--- src/rtl/pe_out_collector_pkg.sv ---
// pe_out_collector_pkg: shared configuration, types and helpers for the PE output collector.
//   DBITS/HALF  : width of the carry-save word and of each half (carry upper, sum lower)
//   OUT_W       : signed result width delivered to the consumer
//   DEPTH       : result FIFO entries (power of two, >= 2)
//   ROWS        : results per tile; the ROWS-th result of a tile is tagged last
//   entry_t     : FIFO entry {data, last}
//   round_clip  : round-half-up arithmetic right shift followed by clip to OUT_W
// Optional feature macro: COLLECT_SAT_EN (saturate instead of wrap when narrowing to OUT_W).
package pe_out_collector_pkg;

    localparam int unsigned DBITS   = 38;
    localparam int unsigned HALF    = DBITS / 2;
    localparam int unsigned OUT_W   = 8;
    localparam int unsigned DEPTH   = 4;
    localparam int unsigned ROWS    = 4;
    localparam int unsigned SHIFT_W = 4;
    localparam int unsigned LVL_W   = $clog2(DEPTH + 1);
    localparam int unsigned CNT_W   = (ROWS > 1) ? $clog2(ROWS) : 1;

    typedef logic phase_t;

    typedef struct packed {
        logic signed [OUT_W-1:0] data;
        logic                    last;
    } entry_t;

    // Rounding works in HALF+1 bits so adding the half-LSB bias can never wrap.
    function automatic logic signed [OUT_W-1:0] round_clip(input logic signed [HALF-1:0] v,
                                                           input logic [SHIFT_W-1:0]     shift);
        logic signed [HALF:0] ext;
        logic signed [HALF:0] bias;
        logic signed [HALF:0] r;
`ifdef COLLECT_SAT_EN
        logic signed [HALF:0] hi;
        logic signed [HALF:0] lo;
`endif
        ext  = {v[HALF-1], v};
        bias = '0;
        if (shift != '0) begin
            bias = (HALF+1)'(1) << (shift - 1'b1);
        end
        r = (ext + bias) >>> shift;
`ifdef COLLECT_SAT_EN
        hi = (HALF+1)'((2 ** (OUT_W - 1)) - 1);
        lo = ~hi;
        if (r > hi) begin
            return hi[OUT_W-1:0];
        end else if (r < lo) begin
            return lo[OUT_W-1:0];
        end
        return r[OUT_W-1:0];
`else
        return r[OUT_W-1:0];
`endif
    endfunction

endpackage

--- src/rtl/pe_out_collector_if.sv ---
// pe_out_collector_if: PE-side input stream and consumer-side output stream of the collector.
//   in_c/in_shift/in_propagate/in_valid : registered column outputs (no backpressure)
//   out_data/out_last/out_valid/out_ready : ready/valid result stream (FIFO head)
//   ovf/level : sticky drop flag and FIFO occupancy
//   modport slave  : the collector
//   modport master : the array/consumer environment
interface pe_out_collector_if;
    import pe_out_collector_pkg::*;

    logic [DBITS-1:0]        in_c;
    logic [SHIFT_W-1:0]      in_shift;
    logic                    in_propagate;
    logic                    in_valid;
    logic signed [OUT_W-1:0] out_data;
    logic                    out_last;
    logic                    out_valid;
    logic                    out_ready;
    logic                    ovf;
    logic [LVL_W-1:0]        level;

    modport slave (
        input  in_c, in_shift, in_propagate, in_valid, out_ready,
        output out_data, out_last, out_valid, ovf, level
    );

    modport master (
        output in_c, in_shift, in_propagate, in_valid, out_ready,
        input  out_data, out_last, out_valid, ovf, level
    );

endinterface

--- src/rtl/pe_collect_fifo.sv ---
// pe_collect_fifo: synchronous FIFO of entry_t, Depth entries (power of two).
//   clk_i/rst_ni : clock, asynchronous active-low reset
//   push_i/wdata_i : write request (ignored when full unless a pop happens the same cycle)
//   pop_i/rdata_o  : read request / head entry (zero while empty)
//   full_o/empty_o/level_o : status
module pe_collect_fifo
    import pe_out_collector_pkg::*;
#(
    parameter int unsigned Depth = DEPTH
) (
    input  logic                         clk_i,
    input  logic                         rst_ni,
    input  logic                         push_i,
    input  entry_t                       wdata_i,
    input  logic                         pop_i,
    output entry_t                       rdata_o,
    output logic                         full_o,
    output logic                         empty_o,
    output logic [$clog2(Depth+1)-1:0]   level_o
);
    localparam int unsigned AW = $clog2(Depth);
    localparam int unsigned LW = $clog2(Depth + 1);

    entry_t          mem_q [Depth];
    logic [AW-1:0]   wptr_q, wptr_d;
    logic [AW-1:0]   rptr_q, rptr_d;
    logic [LW-1:0]   count_q, count_d;
    logic            do_push, do_pop;

    assign full_o  = (count_q == LW'(Depth));
    assign empty_o = (count_q == '0);
    assign level_o = count_q;
    // Head is forced to zero when empty so stale entries never show.
    assign rdata_o = empty_o ? '0 : mem_q[rptr_q];

    assign do_pop  = pop_i & ~empty_o;
    assign do_push = push_i & (~full_o | do_pop);

    always_comb begin
        wptr_d  = wptr_q;
        rptr_d  = rptr_q;
        count_d = count_q;
        if (do_push) begin
            wptr_d = wptr_q + 1'b1;
        end
        if (do_pop) begin
            rptr_d = rptr_q + 1'b1;
        end
        count_d = count_q + LW'(do_push) - LW'(do_pop);
    end

    always_ff @(posedge clk_i or negedge rst_ni) begin
        if (!rst_ni) begin
            wptr_q  <= '0;
            rptr_q  <= '0;
            count_q <= '0;
        end else begin
            wptr_q  <= wptr_d;
            rptr_q  <= rptr_d;
            count_q <= count_d;
        end
    end

    always_ff @(posedge clk_i) begin
        if (do_push) begin
            mem_q[wptr_q] <= wdata_i;
        end
    end

endmodule

--- src/rtl/pe_out_collector.sv ---
// pe_out_collector: receives the registered output stream of a systolic column, resolves the
// carry-save word, rounds/shifts/clips, tags tile boundaries and buffers results in a FIFO.
//   CLK/RST_N : clock, asynchronous active-low reset
//   bus       : pe_out_collector_if.slave (input stream, output stream, ovf, level)
// Pipeline: S1 resolves sum+carry, S2 rounds/clips and tags last, FIFO write at end of S2,
// giving 3 cycles from in_valid to out_valid. The PE side cannot be stalled; a result arriving
// at a full FIFO with no pop is dropped and ovf sticks until reset.
// Optional feature macro: COLLECT_SAT_EN (saturating clip; otherwise two's-complement wrap).
module pe_out_collector
    import pe_out_collector_pkg::*;
(
    input logic               CLK,
    input logic               RST_N,
    pe_out_collector_if.slave bus
);
    logic                   s1_valid_q, s1_valid_d;
    logic signed [HALF-1:0] s1_v_q, s1_v_d;
    logic [SHIFT_W-1:0]     s1_shift_q, s1_shift_d;
    phase_t                 s1_phase_q, s1_phase_d;
    logic                   s2_valid_q, s2_valid_d;
    entry_t                 s2_entry_q, s2_entry_d;
    logic [CNT_W-1:0]       cnt_q, cnt_d;
    phase_t                 phase_q, phase_d;
    logic                   ovf_q, ovf_d;

    logic [CNT_W-1:0]       cnt_eff;
    logic                   fifo_full, fifo_empty;
    logic                   push, pop;
    entry_t                 head;

    // S1: carry-save resolve, mod 2^HALF.
    always_comb begin
        s1_valid_d = bus.in_valid;
        s1_v_d     = s1_v_q;
        s1_shift_d = s1_shift_q;
        s1_phase_d = s1_phase_q;
        if (bus.in_valid) begin
            s1_v_d     = bus.in_c[HALF-1:0] + bus.in_c[DBITS-1:HALF];
            s1_shift_d = bus.in_shift;
            s1_phase_d = bus.in_propagate;
        end
    end

    // S2: round/clip and tile tagging. A phase change starts a new tile at this result.
    always_comb begin
        cnt_eff    = (s1_phase_q != phase_q) ? '0 : cnt_q;
        s2_valid_d = s1_valid_q;
        s2_entry_d = s2_entry_q;
        cnt_d      = cnt_q;
        phase_d    = phase_q;
        if (s1_valid_q) begin
            s2_entry_d.data = round_clip(s1_v_q, s1_shift_q);
            s2_entry_d.last = (cnt_eff == CNT_W'(ROWS - 1));
            cnt_d           = s2_entry_d.last ? '0 : cnt_eff + 1'b1;
            phase_d         = s1_phase_q;
        end
    end

    assign pop  = ~fifo_empty & bus.out_ready;
    assign push = s2_valid_q & (~fifo_full | pop);

    always_comb begin
        ovf_d = ovf_q | (s2_valid_q & fifo_full & ~pop);
    end

    always_ff @(posedge CLK or negedge RST_N) begin
        if (!RST_N) begin
            s1_valid_q <= 1'b0;
            s1_v_q     <= '0;
            s1_shift_q <= '0;
            s1_phase_q <= 1'b0;
            s2_valid_q <= 1'b0;
            s2_entry_q <= '0;
            cnt_q      <= '0;
            phase_q    <= 1'b0;
            ovf_q      <= 1'b0;
        end else begin
            s1_valid_q <= s1_valid_d;
            s1_v_q     <= s1_v_d;
            s1_shift_q <= s1_shift_d;
            s1_phase_q <= s1_phase_d;
            s2_valid_q <= s2_valid_d;
            s2_entry_q <= s2_entry_d;
            cnt_q      <= cnt_d;
            phase_q    <= phase_d;
            ovf_q      <= ovf_d;
        end
    end

    pe_collect_fifo #(
        .Depth (DEPTH)
    ) u_fifo (
        .clk_i   (CLK),
        .rst_ni  (RST_N),
        .push_i  (push),
        .wdata_i (s2_entry_q),
        .pop_i   (pop),
        .rdata_o (head),
        .full_o  (fifo_full),
        .empty_o (fifo_empty),
        .level_o (bus.level)
    );

    always_comb begin
        bus.out_valid = ~fifo_empty;
        bus.out_data  = head.data;
        bus.out_last  = head.last;
        bus.ovf       = ovf_q;
    end

endmodule

--- src/flat_wrapper.sv ---
// flat-port wrapper written by rule: the top's interface ports become plain ports
module pe_out_collector_flat import pe_out_collector_pkg::*;
  (CLK, RST_N, bus_in_c, bus_in_shift, bus_in_propagate, bus_in_valid, bus_out_ready, bus_out_data, bus_out_last, bus_out_valid, bus_ovf, bus_level);
  pe_out_collector_if bus_i ();
  input logic CLK;
  input logic RST_N;
  input wire logic [$bits(bus_i.in_c)-1:0] bus_in_c;
  input wire logic [$bits(bus_i.in_shift)-1:0] bus_in_shift;
  input wire logic [$bits(bus_i.in_propagate)-1:0] bus_in_propagate;
  input wire logic [$bits(bus_i.in_valid)-1:0] bus_in_valid;
  input wire logic [$bits(bus_i.out_ready)-1:0] bus_out_ready;
  output wire logic [$bits(bus_i.out_data)-1:0] bus_out_data;
  output wire logic [$bits(bus_i.out_last)-1:0] bus_out_last;
  output wire logic [$bits(bus_i.out_valid)-1:0] bus_out_valid;
  output wire logic [$bits(bus_i.ovf)-1:0] bus_ovf;
  output wire logic [$bits(bus_i.level)-1:0] bus_level;
  assign bus_i.in_c = bus_in_c;
  assign bus_i.in_shift = bus_in_shift;
  assign bus_i.in_propagate = bus_in_propagate;
  assign bus_i.in_valid = bus_in_valid;
  assign bus_i.out_ready = bus_out_ready;
  assign bus_out_data = bus_i.out_data;
  assign bus_out_last = bus_i.out_last;
  assign bus_out_valid = bus_i.out_valid;
  assign bus_ovf = bus_i.ovf;
  assign bus_level = bus_i.level;
  pe_out_collector u_core (.CLK(CLK), .RST_N(RST_N), .bus(bus_i));
endmodule
--- config.mk ---
export PLATFORM = ihp-sg13g2
export DESIGN_NAME = pe_out_collector_flat
export DESIGN_NICKNAME = d
export VERILOG_FILES = /design/src/rtl/pe_out_collector_pkg.sv /design/src/rtl/pe_out_collector_if.sv /design/src/rtl/pe_collect_fifo.sv /design/src/rtl/pe_out_collector.sv /design/src/flat_wrapper.sv
export SDC_FILE = /design/constraint.sdc
export NUM_CORES = 1
export LEC_CHECK = 0
export ABC_CLOCK_PERIOD_IN_PS = 4600
export BUFFER_PORTS_ARGS = -buffer_cell sg13g2_buf_2
export CORE_MARGIN = 22
export CORE_UTILIZATION = 65
export DETAILED_ROUTE_END_ITERATION = 8
export PLACE_DENSITY = 0.84
export SLEW_MARGIN = 20
export SYNTH_ARGS = -nofsm -noshare
export SYNTH_HDL_FRONTEND = slang
export SYNTH_SLANG_ARGS = --single-unit
--- constraint.sdc ---
create_clock -name CLK -period 4.6 [get_ports CLK]
set_input_delay 0.46 -clock CLK [delete_from_list [all_inputs] [get_ports CLK]]
set_output_delay 0.46 -clock CLK [all_outputs]
set_load 0.005 [all_outputs]
--- ihp-sg13g2_excerpts/config.mk ---
# Excerpt of ihp-sg13g2/config.mk
# A value set with ?= is a default, which the design's own settings replace.
export DONT_USE_CELLS += \
sg13g2_lgcp_1 \
sg13g2_sighold \
sg13g2_slgcp_1 \
sg13g2_dfrbp_2
export CORE_MARGIN ?= 17.5
export PLACE_DENSITY ?= 0.65
export MIN_ROUTING_LAYER    ?= Metal2
export MAX_ROUTING_LAYER    ?= Metal5
--- ihp-sg13g2_excerpts/tech.lef ---
# Excerpt of ihp-sg13g2/lef/sg13g2_tech.lef
LAYER Metal1
  TYPE ROUTING ;
  DIRECTION HORIZONTAL ;
  PITCH 0.42 ;
  WIDTH 0.16 ;
END Metal1
LAYER Metal2
  TYPE ROUTING ;
  DIRECTION VERTICAL ;
  PITCH 0.48 ;
  WIDTH 0.20 ;
END Metal2
LAYER Metal3
  TYPE ROUTING ;
  DIRECTION HORIZONTAL ;
  PITCH 0.42 ;
  WIDTH 0.20 ;
END Metal3
LAYER Metal4
  TYPE ROUTING ;
  DIRECTION VERTICAL ;
  PITCH 0.48 ;
  WIDTH 0.20 ;
END Metal4
LAYER Metal5
  TYPE ROUTING ;
  DIRECTION HORIZONTAL ;
  PITCH 0.42 ;
  WIDTH 0.20 ;
END Metal5
# Excerpt of ihp-sg13g2/lef/sg13g2_stdcell.lef
SITE CoreSite
  CLASS CORE ;
  SIZE 0.48 BY 3.78 ;
END CoreSite
--- ihp-sg13g2_excerpts/setRC.tcl ---
# Excerpt of ihp-sg13g2/setRC.tcl
# Resistance in kohm and capacitance in pF, per um of wire. Final timing uses extracted values instead.
set_layer_rc -layer Metal2 -resistance 2.53519E-03 -capacitance 1.69121E-04
set_layer_rc -layer Metal3 -resistance 1.54329E-03 -capacitance 1.82832E-04
set_layer_rc -layer Metal4 -resistance 6.31424E-04 -capacitance 1.66454E-04
set_layer_rc -layer Metal5 -resistance 6.84051E-04 -capacitance 8.57431E-05
set_wire_rc -signal -resistance 2.07259E-03 -capacitance 1.73072E-04
set_wire_rc -clock -resistance 2.48603E-03 -capacitance 1.44812E-04
--- ihp-sg13g2_excerpts/cells.lib ---
/* Parts of the Liberty data used for synthesis and timing (excerpt, values as in the source).
   Cells: for some kinds of gate, the type with the most instances after synthesis of run 1. Some
   cells of the worst setup path after synthesis of run 1 are included. Delay tables are given for
   some arcs of that path. Of an arc's conditions, only those that set its delay on the path are
   kept. Other cells, attributes and tables are omitted. */
/* ihp-sg13g2/lib/sg13g2_stdcell_typ_1p20V_25C.lib */
library (sg13g2_stdcell_typ_1p20V_25C) {
  delay_model : table_lookup;
  capacitive_load_unit (1,pf);
  leakage_power_unit : "1pW";
  time_unit : "1ns";
  voltage_unit : "1V";
  nom_temperature : 25;
  nom_voltage : 1.2;
  operating_conditions (sg13g2_stdcell_typ_1p20V_25C) {
    process : 1;
    temperature : 25;
    voltage : 1.2;
  }
  lu_table_template (TIMING_DELAY_7x7ds1) {
    variable_1 : input_net_transition;
    variable_2 : total_output_net_capacitance;
  }
  cell (sg13g2_buf_1) {
    area : 7.2576;
    cell_leakage_power : 110.317;
    pin (X) {
      direction : "output";
      function : "A";
    }
    pin (A) {
      direction : "input";
      capacitance : 0.00226339;
    }
  }
  cell (sg13g2_buf_4) {
    area : 14.5152;
    pin (X) {
      direction : "output";
      function : "A";
      timing () {
        related_pin : "A";
        timing_sense : positive_unate;
        timing_type : combinational;
        cell_fall (TIMING_DELAY_7x7ds1) {
          index_1 ("0.0186, 0.0966, 0.174, 0.3294, 0.6408, 1.263, 2.5074");
          index_2 ("0.001, 0.0936, 0.156, 0.2592, 0.432, 0.72, 1.2");
          values ( \
            "0.0624446, 0.126646, 0.162059, 0.219971, 0.3164, 0.47678, 0.744084", \
            "0.0998451, 0.165055, 0.200625, 0.258456, 0.354944, 0.515315, 0.782426", \
            "0.124525, 0.191821, 0.227359, 0.285247, 0.381483, 0.541902, 0.809068", \
            "0.159644, 0.231784, 0.267445, 0.325087, 0.421314, 0.581694, 0.848629", \
            "0.206049, 0.287523, 0.324136, 0.381138, 0.476863, 0.636349, 0.903047", \
            "0.260422, 0.356317, 0.393672, 0.451581, 0.546171, 0.704788, 0.970741", \
            "0.316414, 0.433542, 0.476436, 0.536923, 0.632485, 0.792146, 1.05667" \
          );
        }
      }
    }
    pin (A) {
      direction : "input";
      capacitance : 0.00370215;
    }
  }
  cell (sg13g2_dfrbpq_1) {
    area : 48.9888;
    cell_leakage_power : 510.516;
    pin (Q) {
      direction : "output";
      function : "IQ";
    }
    pin (CLK) {
      direction : "input";
      capacitance : 0.00276968;
    }
    pin (D) {
      direction : "input";
      capacitance : 0.00141962;
    }
    pin (RESET_B) {
      direction : "input";
      capacitance : 0.00508666;
    }
    ff (IQ,IQN) {
      clear : "RESET_B'";
      clocked_on : "CLK";
      next_state : "D";
    }
  }
  cell (sg13g2_mux2_1) {
    area : 18.144;
    pin (X) {
      direction : "output";
      function : "(!S*A0)+(S*A1)";
      timing () {
        related_pin : "S";
        timing_sense : negative_unate;
        timing_type : combinational;
        when : "(A0 * !A1)";
        cell_fall (TIMING_DELAY_7x7ds1) {
          index_1 ("0.0186, 0.0966, 0.174, 0.3294, 0.6408, 1.263, 2.5074");
          index_2 ("0.001, 0.0234, 0.039, 0.0648, 0.108, 0.18, 0.3");
          values ( \
            "0.138607, 0.204684, 0.240811, 0.299048, 0.395457, 0.555442, 0.821987", \
            "0.171992, 0.237997, 0.274246, 0.332492, 0.428918, 0.58914, 0.855724", \
            "0.193266, 0.259153, 0.295551, 0.353757, 0.450214, 0.610351, 0.876965", \
            "0.223782, 0.289763, 0.326061, 0.384371, 0.480781, 0.640974, 0.90745", \
            "0.268417, 0.334422, 0.370815, 0.429111, 0.525507, 0.685743, 0.952196", \
            "0.330238, 0.396961, 0.433315, 0.491585, 0.588106, 0.748273, 1.01484", \
            "0.412935, 0.481315, 0.517845, 0.576458, 0.672935, 0.833431, 1.0999" \
          );
        }
      }
    }
    pin (A0) {
      direction : "input";
      capacitance : 0.00278055;
    }
    pin (A1) {
      direction : "input";
      capacitance : 0.00288461;
    }
    pin (S) {
      direction : "input";
      capacitance : 0.00505031;
    }
  }
  cell (sg13g2_nand2_1) {
    area : 7.2576;
    cell_leakage_power : 81.2456;
    pin (Y) {
      direction : "output";
      function : "!(A*B)";
    }
    pin (A) {
      direction : "input";
      capacitance : 0.00288593;
    }
    pin (B) {
      direction : "input";
      capacitance : 0.00297812;
    }
  }
  cell (sg13g2_nor2_1) {
    area : 7.2576;
    cell_leakage_power : 82.9235;
    pin (Y) {
      direction : "output";
      function : "!(A+B)";
    }
    pin (A) {
      direction : "input";
      capacitance : 0.00304068;
    }
    pin (B) {
      direction : "input";
      capacitance : 0.00291906;
    }
  }
  cell (sg13g2_nor4_2) {
    area : 21.7728;
    pin (Y) {
      direction : "output";
      function : "!(A+B+C+D)";
      timing () {
        related_pin : "A";
        timing_sense : negative_unate;
        timing_type : combinational;
        cell_rise (TIMING_DELAY_7x7ds1) {
          index_1 ("0.0186, 0.0966, 0.174, 0.3294, 0.6408, 1.263, 2.5074");
          index_2 ("0.001, 0.0468, 0.078, 0.1296, 0.216, 0.36, 0.6");
          values ( \
            "0.111204, 0.386114, 0.570494, 0.875226, 1.38517, 2.23498, 3.65122", \
            "0.13666, 0.41212, 0.597162, 0.9026, 1.41326, 2.26325, 3.67965", \
            "0.153314, 0.431654, 0.616906, 0.92241, 1.43355, 2.28362, 3.69974", \
            "0.175937, 0.465974, 0.651832, 0.95763, 1.47227, 2.31937, 3.73643", \
            "0.202236, 0.523651, 0.715443, 1.02435, 1.53574, 2.3867, 3.80406", \
            "0.226634, 0.61119, 0.819002, 1.14323, 1.66535, 2.51877, 3.93516", \
            "0.251214, 0.738489, 0.981652, 1.3404, 1.89618, 2.77534, 4.20275" \
          );
        }
      }
    }
    pin (A) {
      direction : "input";
      capacitance : 0.00575888;
    }
    pin (B) {
      direction : "input";
      capacitance : 0.00571716;
    }
    pin (C) {
      direction : "input";
      capacitance : 0.00567206;
    }
    pin (D) {
      direction : "input";
      capacitance : 0.00553397;
    }
  }
  cell (sg13g2_o21ai_1) {
    area : 9.072;
    cell_leakage_power : 126.64;
    pin (Y) {
      direction : "output";
      function : "!((A1+A2)*B1)";
    }
    pin (A1) {
      direction : "input";
      capacitance : 0.00337155;
    }
    pin (A2) {
      direction : "input";
      capacitance : 0.0033406;
    }
    pin (B1) {
      direction : "input";
      capacitance : 0.00320963;
    }
  }
}
# ---- Cells and area after synthesis of run 1, for the excerpt's cell types
# lib_cell count area_um2
set synth_cells_by_type {}
lappend synth_cells_by_type {o21ai_1 96 870.9}
lappend synth_cells_by_type {dfrbpq_1 82 4017.1}
lappend synth_cells_by_type {nand2_1 77 558.8}
lappend synth_cells_by_type {nor2_1 75 544.3}
lappend synth_cells_by_type {buf_1 65 471.7}
lappend synth_cells_by_type {mux2_1 39 707.6}
lappend synth_cells_by_type {buf_4 4 58.1}
lappend synth_cells_by_type {nor4_2 2 43.5}
lappend synth_cells_by_type {{types not in the excerpt (30)} 433 4843.8}
lappend synth_cells_by_type {{all cells} 873 12115.9}

# ---- Slew, load and delay along the worst setup path after synthesis of run 1
# OpenSTA, ideal clock, no wires.
dict set report synth_path_start {
  path_kind {reg-to-reg}
  launch_clk_at_ns 0.0000
}
# lib_cell arc edge_in_out input_transition_ns output_load_pF cell_delay_ns out_arrival_ns
set synth_path_arcs {}
lappend synth_path_arcs {dfrbpq_1 CLK->Q rise->fall 0.0000 0.0084 0.1635 0.1635}
lappend synth_path_arcs {buf_8 A->X fall->fall 0.0358 0.0159 0.0765 0.2400}
lappend synth_path_arcs {or2_2 A->X fall->fall 0.0222 0.0114 0.1398 0.3797}
lappend synth_path_arcs {a21oi_2 B1->Y fall->rise 0.0455 0.0290 0.1350 0.5148}
lappend synth_path_arcs {a21oi_2 A2->Y rise->fall 0.1468 0.0186 0.1249 0.6397}
lappend synth_path_arcs {nor4_2 B->Y fall->rise 0.0850 0.0204 0.2448 0.8845}
lappend synth_path_arcs {a221oi_1 B1->Y rise->fall 0.2315 0.0036 0.1230 1.0075}
lappend synth_path_arcs {buf_4 A->X fall->fall 0.0984 0.0223 0.1154 1.1229}
lappend synth_path_arcs {a221oi_1 A2->Y fall->rise 0.0343 0.0102 0.2069 1.3298}
lappend synth_path_arcs {mux2_1 S->X rise->fall 0.2033 0.0030 0.2048 1.5346}
lappend synth_path_arcs {a221oi_1 A2->Y fall->rise 0.0366 0.0030 0.1432 1.6778}
lappend synth_path_arcs {nor3_1 C->Y rise->fall 0.1082 0.0058 0.0655 1.7433}
lappend synth_path_arcs {nor4_2 A->Y fall->rise 0.0550 0.0014 0.1256 1.8689}
dict set report synth_path_end {
  arrival_time_ns 1.8689
  t_required_ns 4.4653
  slack_ns 2.5964
}

==> results of run 1 <==
worst min path at each step:
| stage | from | end | slack (ns) |
|---|---|---|---|
| floorplan | u_core.s1_valid_q | u_core.s2_valid_q | 0.19 |
| global placement | u_core.u_fifo.mem_q[1][2] | u_core.u_fifo.mem_q[1][2] | 0.27 |
| detailed placement | u_core.u_fifo.mem_q[2][2] | u_core.u_fifo.mem_q[2][2] | 0.28 |
| CTS | u_core.u_fifo.mem_q[2][2] | u_core.u_fifo.mem_q[2][2] | 0.29 |
| global route | bus_in_propagate | u_core.s1_phase_q | 0.29 |
| finish | u_core.u_fifo.mem_q[2][2] | u_core.u_fifo.mem_q[2][2] | 0.29 |
routing by layer:
layer / wire [um] / vias up
Metal5: 0 / -
Metal1: - / 3318
Metal4: 2080 / 0
Metal3: 10400 / 403
Metal2: 12600 / 3102
stage by stage:
| step | setup WS [ns] | utilization | area (sq um) |
|---|---|---|---|
| floorplan | 2.60 | - | 12400 |
| global placement | 1.99 | 0.705 | 12700 |
| detailed placement | 1.86 | 0.705 | 12700 |
| CTS | 1.84 | 0.731 | 13200 |
| global route | 1.56 | 0.731 | 13200 |
| finish | 1.75 | 0.731 | 13200 |
kinds of logic (layout without fill, tap and decap cells):
kind of cell              count (synthesis)  count (layout)  share of synthesized area
muxes                                    48              48                     0.0867
and+or+nand+nor                         348             348                      0.255
xor gates and xnor gates                 51              51                     0.0611
AOI/OAI and AO/OA                       224             224                      0.190
DFF                                      82              82                      0.332
buffers and inverters                   119             198                     0.0749
other                                     1              36                   0.000599
registers in the layout, indices dropped and copies added (netlist names):
register               count
u_core.u_fifo.wptr_q       2
u_core.s1_phase_q          1
u_core.u_fifo.level_o      3
u_core.s1_v_q             19
u_core.cnt_q               2
u_core.s2_entry_q          9
u_core.s1_valid_q          1
u_core.u_fifo.rptr_q       2
u_core.bus.ovf             1
u_core.s2_valid_q          1
u_core.phase_q             1
u_core.u_fifo.mem_q       36
u_core.s1_shift_q          4
power groups by stage:
stage	combinational [W]	sequential, W	clock (W)
3_3_place_gp	0.000877	0.00141	0
5_1_grt	0.00101	0.00144	0.000508
6_report	0.000923	0.00142	0.000470
2_1_floorplan	0.000715	0.00136	0
4_1_cts	0.000917	0.00142	0.000479
3_5_place_dp	0.000909	0.00143	0
final cells by class:
class / instances / area (sq um)
inverter: 37 / 201
clock buffer: 17 / 392
fill: 788 / 4850
timing repair buffer: 130 / 1050
clock inverter: 14 / 76.2
multi-input combinational: 671 / 7190
sequential: 82 / 4020
tie: 36 / 261
critical path, stage by stage, from the launching register on:
cell,delay (ns)
dfrbpq_1,0.22
buf_1,0.16
buf_1,0.19
o21ai_1,0.09
a21oi_2,0.18
a21oi_2,0.16
nor4_2,0.33
a221oi_1,0.33
buf_1,0.20
a221oi_1,0.26
mux2_1,0.22
a221oi_1,0.16
nor3_1,0.08
nor4_2,0.14
cells in the mapped netlist (all sizes together), types with 30 or more instances:
cell	instances
o21ai	96
buf	82
dfrbpq	82
nor2	79
nand2	78
a21oi	64
xnor2	40
mux2	39
inv	37
nand3	34
nor3	34
a221oi	30
==> impl_metrics.py, run 1 <==
metrics = {
    "status": {
        "outcome": "finished with violations",
        "violations": "fanout limit",
    },
    "detailed_routing": {
        "drcViolationCount": 0,
        "wl_per_cell_um": 25.4,
        "drtAntennaViolNets": 0,
        "vias": 6823,
        "firstDrtPassIters": 5,
        "initialDrtViolationCount": 620,
        "vias_per_cell": 6.91,
        "drt_wl_total_mm": 25.1,
    },
    "global_route": {
        "grtUsageTotal": 0.101,
        "overflow": 0,
        "grt.metal2_usage": 0.265,
        "grt_max_degree": 17,
        "use_metal3": 0.148,
        "antenna_found_initial": 0,
        "grt_pass1_wl_mm": 40.1,
        "top_usage_layer": "Metal2",
        "metal4_usage": 0.00520,
        "grt_pass1_vias": 6588,
    },
    "synth": {
        "synth_cell_types": 38,
        "yosys_most_used_dff": "dfrbpq_1",
        "netlist_area_sq_um": 12100,
        "synth_largest_area_cell": "dfrbpq_1",
        "synth_warnings": 1,
        "synth_top_area_frac": 0.332,
        "synthCells": 873,
        "synth.area.top_cells": "dfrbpq_1 33%, o21ai_1 7.2%, mux2_1 5.8%",
        "ys_ff_latch": 82,
        "avgSynthCellArea_sq_um": 13.9,
        "yosysSeqAreaShare": 0.332,
    },
    "clocking": {
        "cts_resized": 0,
        "clkLatencyLatePin_ns": 0.34,
        "cts_setup_buffers": 0,
        "root_buffer": "buf_4",
        "clk_pin_slew_worst_paths_ns": 0.04,
        "h-tree-depth": 4,
        "cts_buffer_depth": 2,
        "cts_num_sinks": 82,
        "cts_tree": "built",
        "numCtsBuffers": 17,
        "cts_hold_buf": 0,
    },
    "sta": {
        "final.period_utilization": 0.620,
        "tightestPinTransition_ns": 0.474,
        "hold_slack_ns": 0.287,
        "fmax_ghz": 0.351,
        "hold_violations": 0,
        "drv_fanout": 1,
        "slew_headroom": 0.811,
        "fin_crit_ns": 2.85,
        "slew_violations": 0,
        "skew_ns": 0.00872,
        "fin_setup_tns_ns": 0,
        "finalSetupViolations": 0,
        "grt_setup_unrepaired": "no",
    },
    "cells_and_area": {
        "antennaDiodeCount": 0,
        "area_growth_pct": 8.82,
        "final_common_cell": "o21ai_1",
        "layout-drive-gt1-share": 0.0912,
        "final_cell_mix": "96 x o21ai_1, 82 x dfrbpq_1, 77 x nand2_1, 75 x nor2_1, 70 x buf_1",
        "fin_nets": 1022,
        "fin_cells": 987,
    },
    "die": {
        "core_area_sq_um": 18000,
        "die_width_um": 181,
        "ios": 61,
        "well_tap_count": 0,
        "fp.dieH_um": 181,
        "rows": 35,
        "start_util": 0.672,
        "die-area_sq_um": 32600,
    },
    "worst_setup_path": {
        "worstReg2RegEnd": "u_core.s2_entry_q[6]",
        "required_ns": 4.80,
        "crit_fanout": 8,
        "endpoint": "u_core.s2_entry_q[6]",
        "rr_startpoint": "u_core.s1_shift_q[1]",
        "ff2ff_path_depth": 13,
        "critical_path.endpoint_type": "register",
        "cp_data_arrival_time_ns": 3.05,
        "reg2reg_slack_ns": 1.75,
        "start_kind": "register",
        "crit_type": "register to register",
        "crit_start": "u_core.s1_shift_q[1]",
    },
    "hold_path": {
        "min-delay-path-class": "register to register",
        "holdPathStages": 2,
    },
    "pwr": {
        "clkPwrFrac": 0.167,
        "cellInternalPower_w": 0.00202,
        "p_per_area_nw_per_um2": 213,
        "combPwrFrac": 0.328,
        "p_seq_frac": 0.505,
        "power_leakage_nw": 387,
        "p_switching_w": 0.000793,
        "irDropWorstVdd_uv": 2960,
        "finalPower_w": 0.00281,
        "sw_frac_of_total": 0.282,
    },
    "placement": {
        "post-dp-hpwl_mm": 20.0,
        "gp_congestion": 0.542,
        "dpl.cell_count": 956,
        "portBuffers": 60,
    },
    "flow_run": {
        "cap_violations": 0,
    },
}
Power figures use the tool's default switching activity.
==> run 2: changes to the inputs <==
- ABC_AREA: default -> 1
- ABC_CLOCK_PERIOD_IN_PS: 4600 -> 2600
- CORE_UTILIZATION: 65 -> 54
- PLACE_DENSITY: 0.84 -> 0.75
- clock period: 4.6 -> 2.6 ns (I/O delays scaled with it)
==> impl_metrics.py, run 2 <==
metrics = {
    "cells_and_area": {
        "area_growth_pct": 16.0,
        "top_register": "u_core.u_fifo.mem_q",
        "final_common_cell": "nand2_1",
        "final_cell_mix": "144 x nand2_1, 88 x o21ai_1, 87 x inv_1, 78 x dfrbpq_1, 72 x buf_1",
        "fin_nets": 954,
        "antennaDiodeCount": 0,
        "layout-drive-gt1-share": 0.120,
        "postLayoutCoreUtil": 0.639,
        "fillers": 942,
        "fin_cells": 919,
        "reg_top3": "u_core.u_fifo.mem_q (36), u_core.s1_v_q (19), u_core.s2_entry_q (9)",
        "largest_reg_flops": 36,
    },
    "die": {
        "core_area_sq_um": 17700,
        "fp.dieH_um": 178,
        "start_util": 0.551,
        "die_width_um": 178,
        "ios": 61,
        "die-area_sq_um": 31900,
        "rows": 35,
        "well_tap_count": 0,
    },
    "sta": {
        "slew_violations": 0,
        "fin_setup_tns_ns": 0,
        "fin_crit_ns": 2.58,
        "skew_ns": 0.00419,
        "final.period_utilization": 0.992,
        "tightestPinTransition_ns": 0.263,
        "slew_headroom": 0.895,
        "finalSetupViolations": 0,
        "grt_setup_unrepaired": "yes",
        "drv_fanout": 1,
        "fmax_ghz": 0.388,
        "hold_violations": 0,
        "setup_ws_ns": 0.0217,
    },
    "clocking": {
        "numCtsBuffers": 17,
        "h-tree-depth": 4,
        "cts_buffer_depth": 2,
        "cts_hold_buf": 0,
        "cts_num_sinks": 82,
        "clkLatencyLatePin_ns": 0.33,
        "clk_pin_slew_worst_paths_ns": 0.03,
        "cts_tree": "built",
        "root_buffer": "buf_4",
    },
    "synth": {
        "synth_commonest_cells": "149 x nand2_1, 88 x o21ai_1, 82 x dfrbpq_1, 74 x inv_1, 70 x a21oi_1",
        "synth_largest_area_cell": "dfrbpq_1",
        "post-synth-top-count-cell": "nand2_1",
        "synth_top_area_frac": 0.411,
        "yosysSeqAreaShare": 0.411,
        "netlist_area_sq_um": 9770,
        "synth.area.top_cells": "dfrbpq_1 41%, nand2_1 11%, o21ai_1 8.2%",
        "ys_ff_latch": 82,
        "synthCells": 751,
        "yosys_most_used_dff": "dfrbpq_1",
        "synth_warnings": 1,
        "synth_cell_types": 30,
        "avgSynthCellArea_sq_um": 13.0,
    },
    "hold_path": {
        "holdPathStages": 3,
        "whs_endpoint": "u_core.s1_phase_q",
        "min-delay-path-class": "input pin to register",
        "worstHoldStart": "bus_in_propagate",
    },
    "global_route": {
        "metal4_usage": 0.00174,
        "grt.metal2_usage": 0.204,
        "overflow": 0,
        "grt_pass1_vias": 5049,
        "grt_pass1_wl_mm": 28.9,
        "antenna_found_initial": 0,
        "use_metal3": 0.114,
        "top_usage_layer": "Metal2",
        "grt_max_degree": 17,
        "grtUsageTotal": 0.0773,
    },
    "placement": {
        "gp_congestion": 0.518,
        "portBuffers": 60,
        "post-dp-hpwl_mm": 14.3,
        "dpl.cell_count": 870,
        "dp_slack_ns": 0.0784,
    },
    "flow_run": {
        "cap_violations": 0,
    },
    "status": {
        "violations": "fanout limit",
        "outcome": "finished with violations",
    },
    "pwr": {
        "finalPower_w": 0.00449,
        "p_per_area_nw_per_um2": 397,
        "power_leakage_nw": 458,
        "irDropWorstVdd_uv": 7060,
    },
    "detailed_routing": {
        "firstDrtPassIters": 4,
        "drtAntennaViolNets": 0,
        "wl_per_cell_um": 19.3,
        "drt_wl_total_mm": 17.8,
        "initialDrtViolationCount": 186,
        "drcViolationCount": 0,
        "vias_per_cell": 5.70,
        "vias": 5234,
    },
    "worst_setup_path": {
        "cp_data_arrival_time_ns": 2.80,
        "crit_type": "register to register",
        "crit_fanout": 6,
        "rr_startpoint": "u_core.s1_shift_q[2]",
        "required_ns": 2.82,
        "start_kind": "register",
        "reg2reg_slack_ns": 0.02,
        "ff2ff_path_depth": 27,
        "critical_path.endpoint_type": "register",
        "worstReg2RegEnd": "u_core.s2_entry_q[5]",
    },
}
[run 2: cell count changes in the layout (fill, tap and decap cells not counted), sizes merged, moves of 13 or more]
cell	previous run	this run
mux2	39	1
a21o	17	0
nor3	34	7
nand2b	16	33
nand3	34	56
a221oi	30	2
inv	51	89
nand4	18	2
and2	17	4
nand2	78	161
a22oi	17	4
xnor2	40	27
[run 2: routing by layer]
metal | up-vias | wire (um)
Metal1 | 2781 | -
Metal2 | 2290 | 9550
Metal3 | 157 | 7200
Metal4 | 6 | 953
Metal5 | - | 61
[run 2: power by group]
| part | internal [W] | switching [W] |
|---|---|---|
| Clock | 0.000480 | 0.000338 |
| Combinational | 0.000543 | 0.000744 |
| Sequential | 0.00224 | 0.000149 |
[run 2: layout make-up]
type,count,area (sq um),share of cell area
Clock buffer,17,392,0.0346
Clock inverter,14,76.2,0.00673
Inverter,75,423,0.0373
Multi-Input combinational cell,562,5070,0.448
Sequential cell,82,4020,0.355
Tie cell,36,261,0.0231
Timing Repair Buffer,133,1080,0.0950
[run 2: cells by family (layout without fill, tap and decap cells)]
family	Yosys count	after routing	synth area share
AND/OR/NAND/NOR	353	353	0.293
multiplexers	1	1	0.00186
other	1	36	0.000743
AO/OA/AOI/OAI	164	164	0.154
flip-flops	82	82	0.411
buffers and inverters	106	239	0.0736
XOR/XNOR	44	44	0.0654
[run 2: repair_timing]
item | in CTS | in global routing
setup endpoints to repair | 0 | 8
setup buffers | 0 | 18
gates resized for setup | 0 | 16
[run 2: worst max-delay path by stage]
stage / from / end / depth (start not counted)
after global placement: u_core.s1_shift_q[2] / u_core.s2_entry_q[8] / 25
after detailed placement: u_core.s1_shift_q[2] / u_core.s2_entry_q[7] / 26
final: u_core.s1_shift_q[2] / u_core.s2_entry_q[5] / 27
after global routing: u_core.s1_shift_q[0] / u_core.s2_entry_q[8] / 28
after CTS: u_core.s1_shift_q[2] / u_core.s2_entry_q[7] / 26
after floorplan: u_core.s1_shift_q[0] / u_core.s2_entry_q[5] / 28
[run 2: worst max-delay path, stage by stage (launching register included)]
cell and delay [ns]:
dfrbpq_2 0.21, nor2_2 0.13, nand3_1 0.14, o21ai_1 0.16, nand2_2 0.08, nand2_2 0.05, nand2_2 0.05, nand2_2 0.05
nand2_2 0.06, nand2_2 0.04, nand3_1 0.16, nand2_2 0.07, nand3_1 0.12, nand2_2 0.05, nand3_1 0.10, nand2_2 0.06
nand3_1 0.09, nand2_1 0.06, nand2_2 0.07, nand2_2 0.06, nand4_1 0.17, buf_1 0.12, nor2_2 0.07, a21oi_2 0.06
nand3b_1 0.11, nand2_1 0.04, nand2_1 0.05, nand2_1 0.03
[run 2: through the flow]
stage / hold slack [ns] / area [sq um]
after floorplan: 0.210 / 10000
after global placement: 0.273 / 10700
after detailed placement: 0.277 / 10700
after CTS: 0.0771 / 11100
after global routing: 0.0658 / 11300
final: 0.0943 / 11300
==> run 3: changes to the inputs <==
- CORE_UTILIZATION: 54 -> 55
- PLACE_DENSITY: 0.75 -> 0.76
- SYNTH_HIERARCHICAL: default -> 1
==> impl_metrics.py, run 3 <==
metrics = {
    "status": {
        "outcome": "finished with violations",
        "violations": "fanout limit, setup timing",
    },
    "clocking": {
        "cts_num_sinks": 82,
        "cts_buffer_depth": 2,
        "clkLatencyLatePin_ns": 0.34,
        "numCtsBuffers": 17,
        "h-tree-depth": 4,
        "cts_tree": "built",
        "root_buffer": "buf_4",
        "clk_pin_slew_worst_paths_ns": 0.03,
    },
    "sta": {
        "tightestPinTransition_ns": 0.343,
        "setup_ws_ns": -0.0232,
        "finalSetupViolations": 1,
        "fin_setup_tns_ns": -0.0232,
        "grt_setup_unrepaired": "yes",
        "fin_crit_ns": 2.62,
        "drv_fanout": 1,
        "fmax_ghz": 0.381,
        "final.period_utilization": 1.01,
        "slew_violations": 0,
        "slew_headroom": 0.863,
        "hold_violations": 0,
        "skew_ns": 0.00523,
        "hold_slack_ns": 0.0538,
    },
    "worst_setup_path": {
        "required_ns": 2.81,
        "slowest_stage": "dfrbpq_2",
        "crit_top_cell": "nand2_2",
        "start_kind": "register",
        "cp_data_arrival_time_ns": 2.84,
        "cpPeakStageDelay_ns": 0.23,
        "critical_path.endpoint_type": "register",
        "crit_fanout": 6,
        "crit_type": "register to register",
    },
    "pwr": {
        "p_per_area_nw_per_um2": 397,
        "power_leakage_nw": 476,
        "clkPwrFrac": 0.176,
        "cellInternalPower_w": 0.00334,
        "irDropWorstVdd_uv": 8580,
        "combPwrFrac": 0.308,
        "sw_frac_of_total": 0.288,
        "p_seq_frac": 0.516,
        "p_switching_w": 0.00135,
        "finalPower_w": 0.00469,
    },
    "synth": {
        "synth_comb_area_leader": "simple AND/OR/NAND/NOR gates",
        "synth_commonest_cells": "149 x nand2_1, 88 x inv_1, 84 x a21oi_1, 82 x dfrbpq_1, 74 x o21ai_1",
        "netlist_area_sq_um": 10300,
        "synth_compound_area_frac": 0.151,
        "synth_cell_types": 33,
        "post-synth-top-count-cell": "nand2_1",
        "synth-simple-area-share": 0.301,
        "avgSynthCellArea_sq_um": 12.9,
        "synth_mux_area_frac": 0.00529,
        "synthCells": 796,
        "ys_ff_latch": 82,
        "synth_top_area_frac": 0.390,
        "synth_largest_area_cell": "dfrbpq_1",
        "synth.area.top_cells": "dfrbpq_1 39%, nand2_1 11%, a21oi_1 7.4%",
        "yosysSeqAreaShare": 0.390,
        "synth-xor-area-share": 0.0620,
        "synth_warnings": 5,
        "yosys_most_used_dff": "dfrbpq_1",
    },
    "die": {
        "die-area_sq_um": 32700,
        "well_tap_count": 0,
        "fp.dieH_um": 181,
        "die_width_um": 181,
        "start_util": 0.555,
        "rows": 36,
        "ios": 61,
        "core_area_sq_um": 18600,
    },
    "global_route": {
        "antenna_found_initial": 0,
        "grt_pass1_vias": 5524,
        "overflow": 0,
        "grt_max_degree": 17,
        "grt_pass1_wl_mm": 32.2,
        "grtUsageTotal": 0.0816,
    },
    "placement": {
        "dp_slack_ns": -0.00957,
        "post-dp-hpwl_mm": 15.8,
        "portBuffers": 60,
        "gp_congestion": 0.533,
        "dpl.cell_count": 922,
    },
    "detailed_routing": {
        "drcViolationCount": 0,
        "firstDrtPassIters": 5,
        "vias_per_cell": 5.73,
        "drtAntennaViolNets": 0,
        "wl_per_cell_um": 20.4,
        "drt_wl_total_mm": 19.9,
        "initialDrtViolationCount": 292,
        "vias": 5590,
    },
    "cells_and_area": {
        "reg_top3": "u_core/u_fifo/mem_q (36), u_core/s1_v_q (19), u_core/s2_entry_q (9)",
        "fillers": 1031,
        "fin_cells": 976,
        "final_common_cell": "nand2_1",
        "final_cell_mix": "141 x nand2_1, 102 x inv_1, 83 x buf_1, 82 x a21oi_1, 79 x dfrbpq_1",
        "layout-drive-gt1-share": 0.126,
        "fin_nets": 1011,
        "antennaDiodeCount": 0,
        "top_register": "u_core/u_fifo/mem_q",
        "area_growth_pct": 14.9,
        "largest_reg_flops": 36,
    },
    "flow_run": {
        "cap_violations": 0,
    },
    "hold_path": {
        "min-delay-path-class": "input pin to register",
    },
}
[run 3: power groups by stage]
stage | clock (W) | combinational, W | sequential (W)
global placement | 0 | 0.00134 | 0.00242
floorplan | 0 | 0.00104 | 0.00238
detailed placement | 0 | 0.00140 | 0.00244
global route | 0.000907 | 0.00164 | 0.00245
finish | 0.000828 | 0.00145 | 0.00242
CTS | 0.000845 | 0.00142 | 0.00242
[run 3: kinds of logic after synthesis]
logic type / count (synthesis)
and+or+nand+nor: 376
muxes: 3
xor gates and xnor gates: 44
buffers and inverters: 122
DFF: 82
other: 1
AOI/OAI and AO/OA: 168
[run 3: worst paths after layout]
| check | startpoint | end | slack (ns) | cells past startpoint |
|---|---|---|---|---|
| setup / recovery | u_core/s1_shift_q[1] | u_core/s2_entry_q[4] | -0.02 | 28 |
| hold / removal | bus_in_valid | u_core/s1_valid_q | 0.05 | 1 |
| setup reg to reg | u_core/s1_shift_q[1] | u_core/s2_entry_q[4] | -0.02 | 28 |
| hold reg to reg | u_core/u_fifo/mem_q[1][3] | u_core/u_fifo/mem_q[1][3] | 0.29 | 2 |
| max in group asynchronous | RST_N | u_core/u_fifo/level_o[2] | 1.98 | 3 |
| min in group asynchronous | RST_N | u_core/u_fifo/wptr_q[1] | 0.14 | 1 |
[run 3: metal layers]
metal / share of wire / wire length, um / GRT usage
Metal3: 0.41 / 8170 / 0.121
Metal2: 0.54 / 10800 / 0.214
Metal4: 0.047 / 941 / 0.00233
Metal5: 0 / 0 / 0
[run 3: final cells by class]
class                           instances  area (sq um)  share of cell area
Clock buffer                           17           392              0.0331
Clock inverter                         14          76.2             0.00644
Inverter                               91           515              0.0436
Multi-Input combinational cell        591          5400               0.456
Sequential cell                        82          4020               0.340
Tie cell                               36           261              0.0221
Timing Repair Buffer                  145          1160              0.0985
[run 3: metrics by stage]
step	util	area, sq um
after floorplan	-	10500
after global placement	0.600	11100
after detailed placement	0.600	11100
after CTS	0.626	11600
after global routing	0.638	11800
final	0.638	11800
[run 3: timing repair]
| item | CTS | global route |
|---|---|---|
| setup buffers | 1 | 22 |
| pin swaps | 1 | 14 |
| setup endpoints to repair | 3 | 8 |
| gates resized for setup | 1 | 15 |
| hold buffers | 0 | 0 |
[run 3: critical path, delay by kind of cell, from the launching register on]
family	cells	cell delay, ns
DFF	1	0.23
and+or+nand+nor	22	1.72
buffers and inverters	3	0.24
AOI/OAI and AO/OA	3	0.32
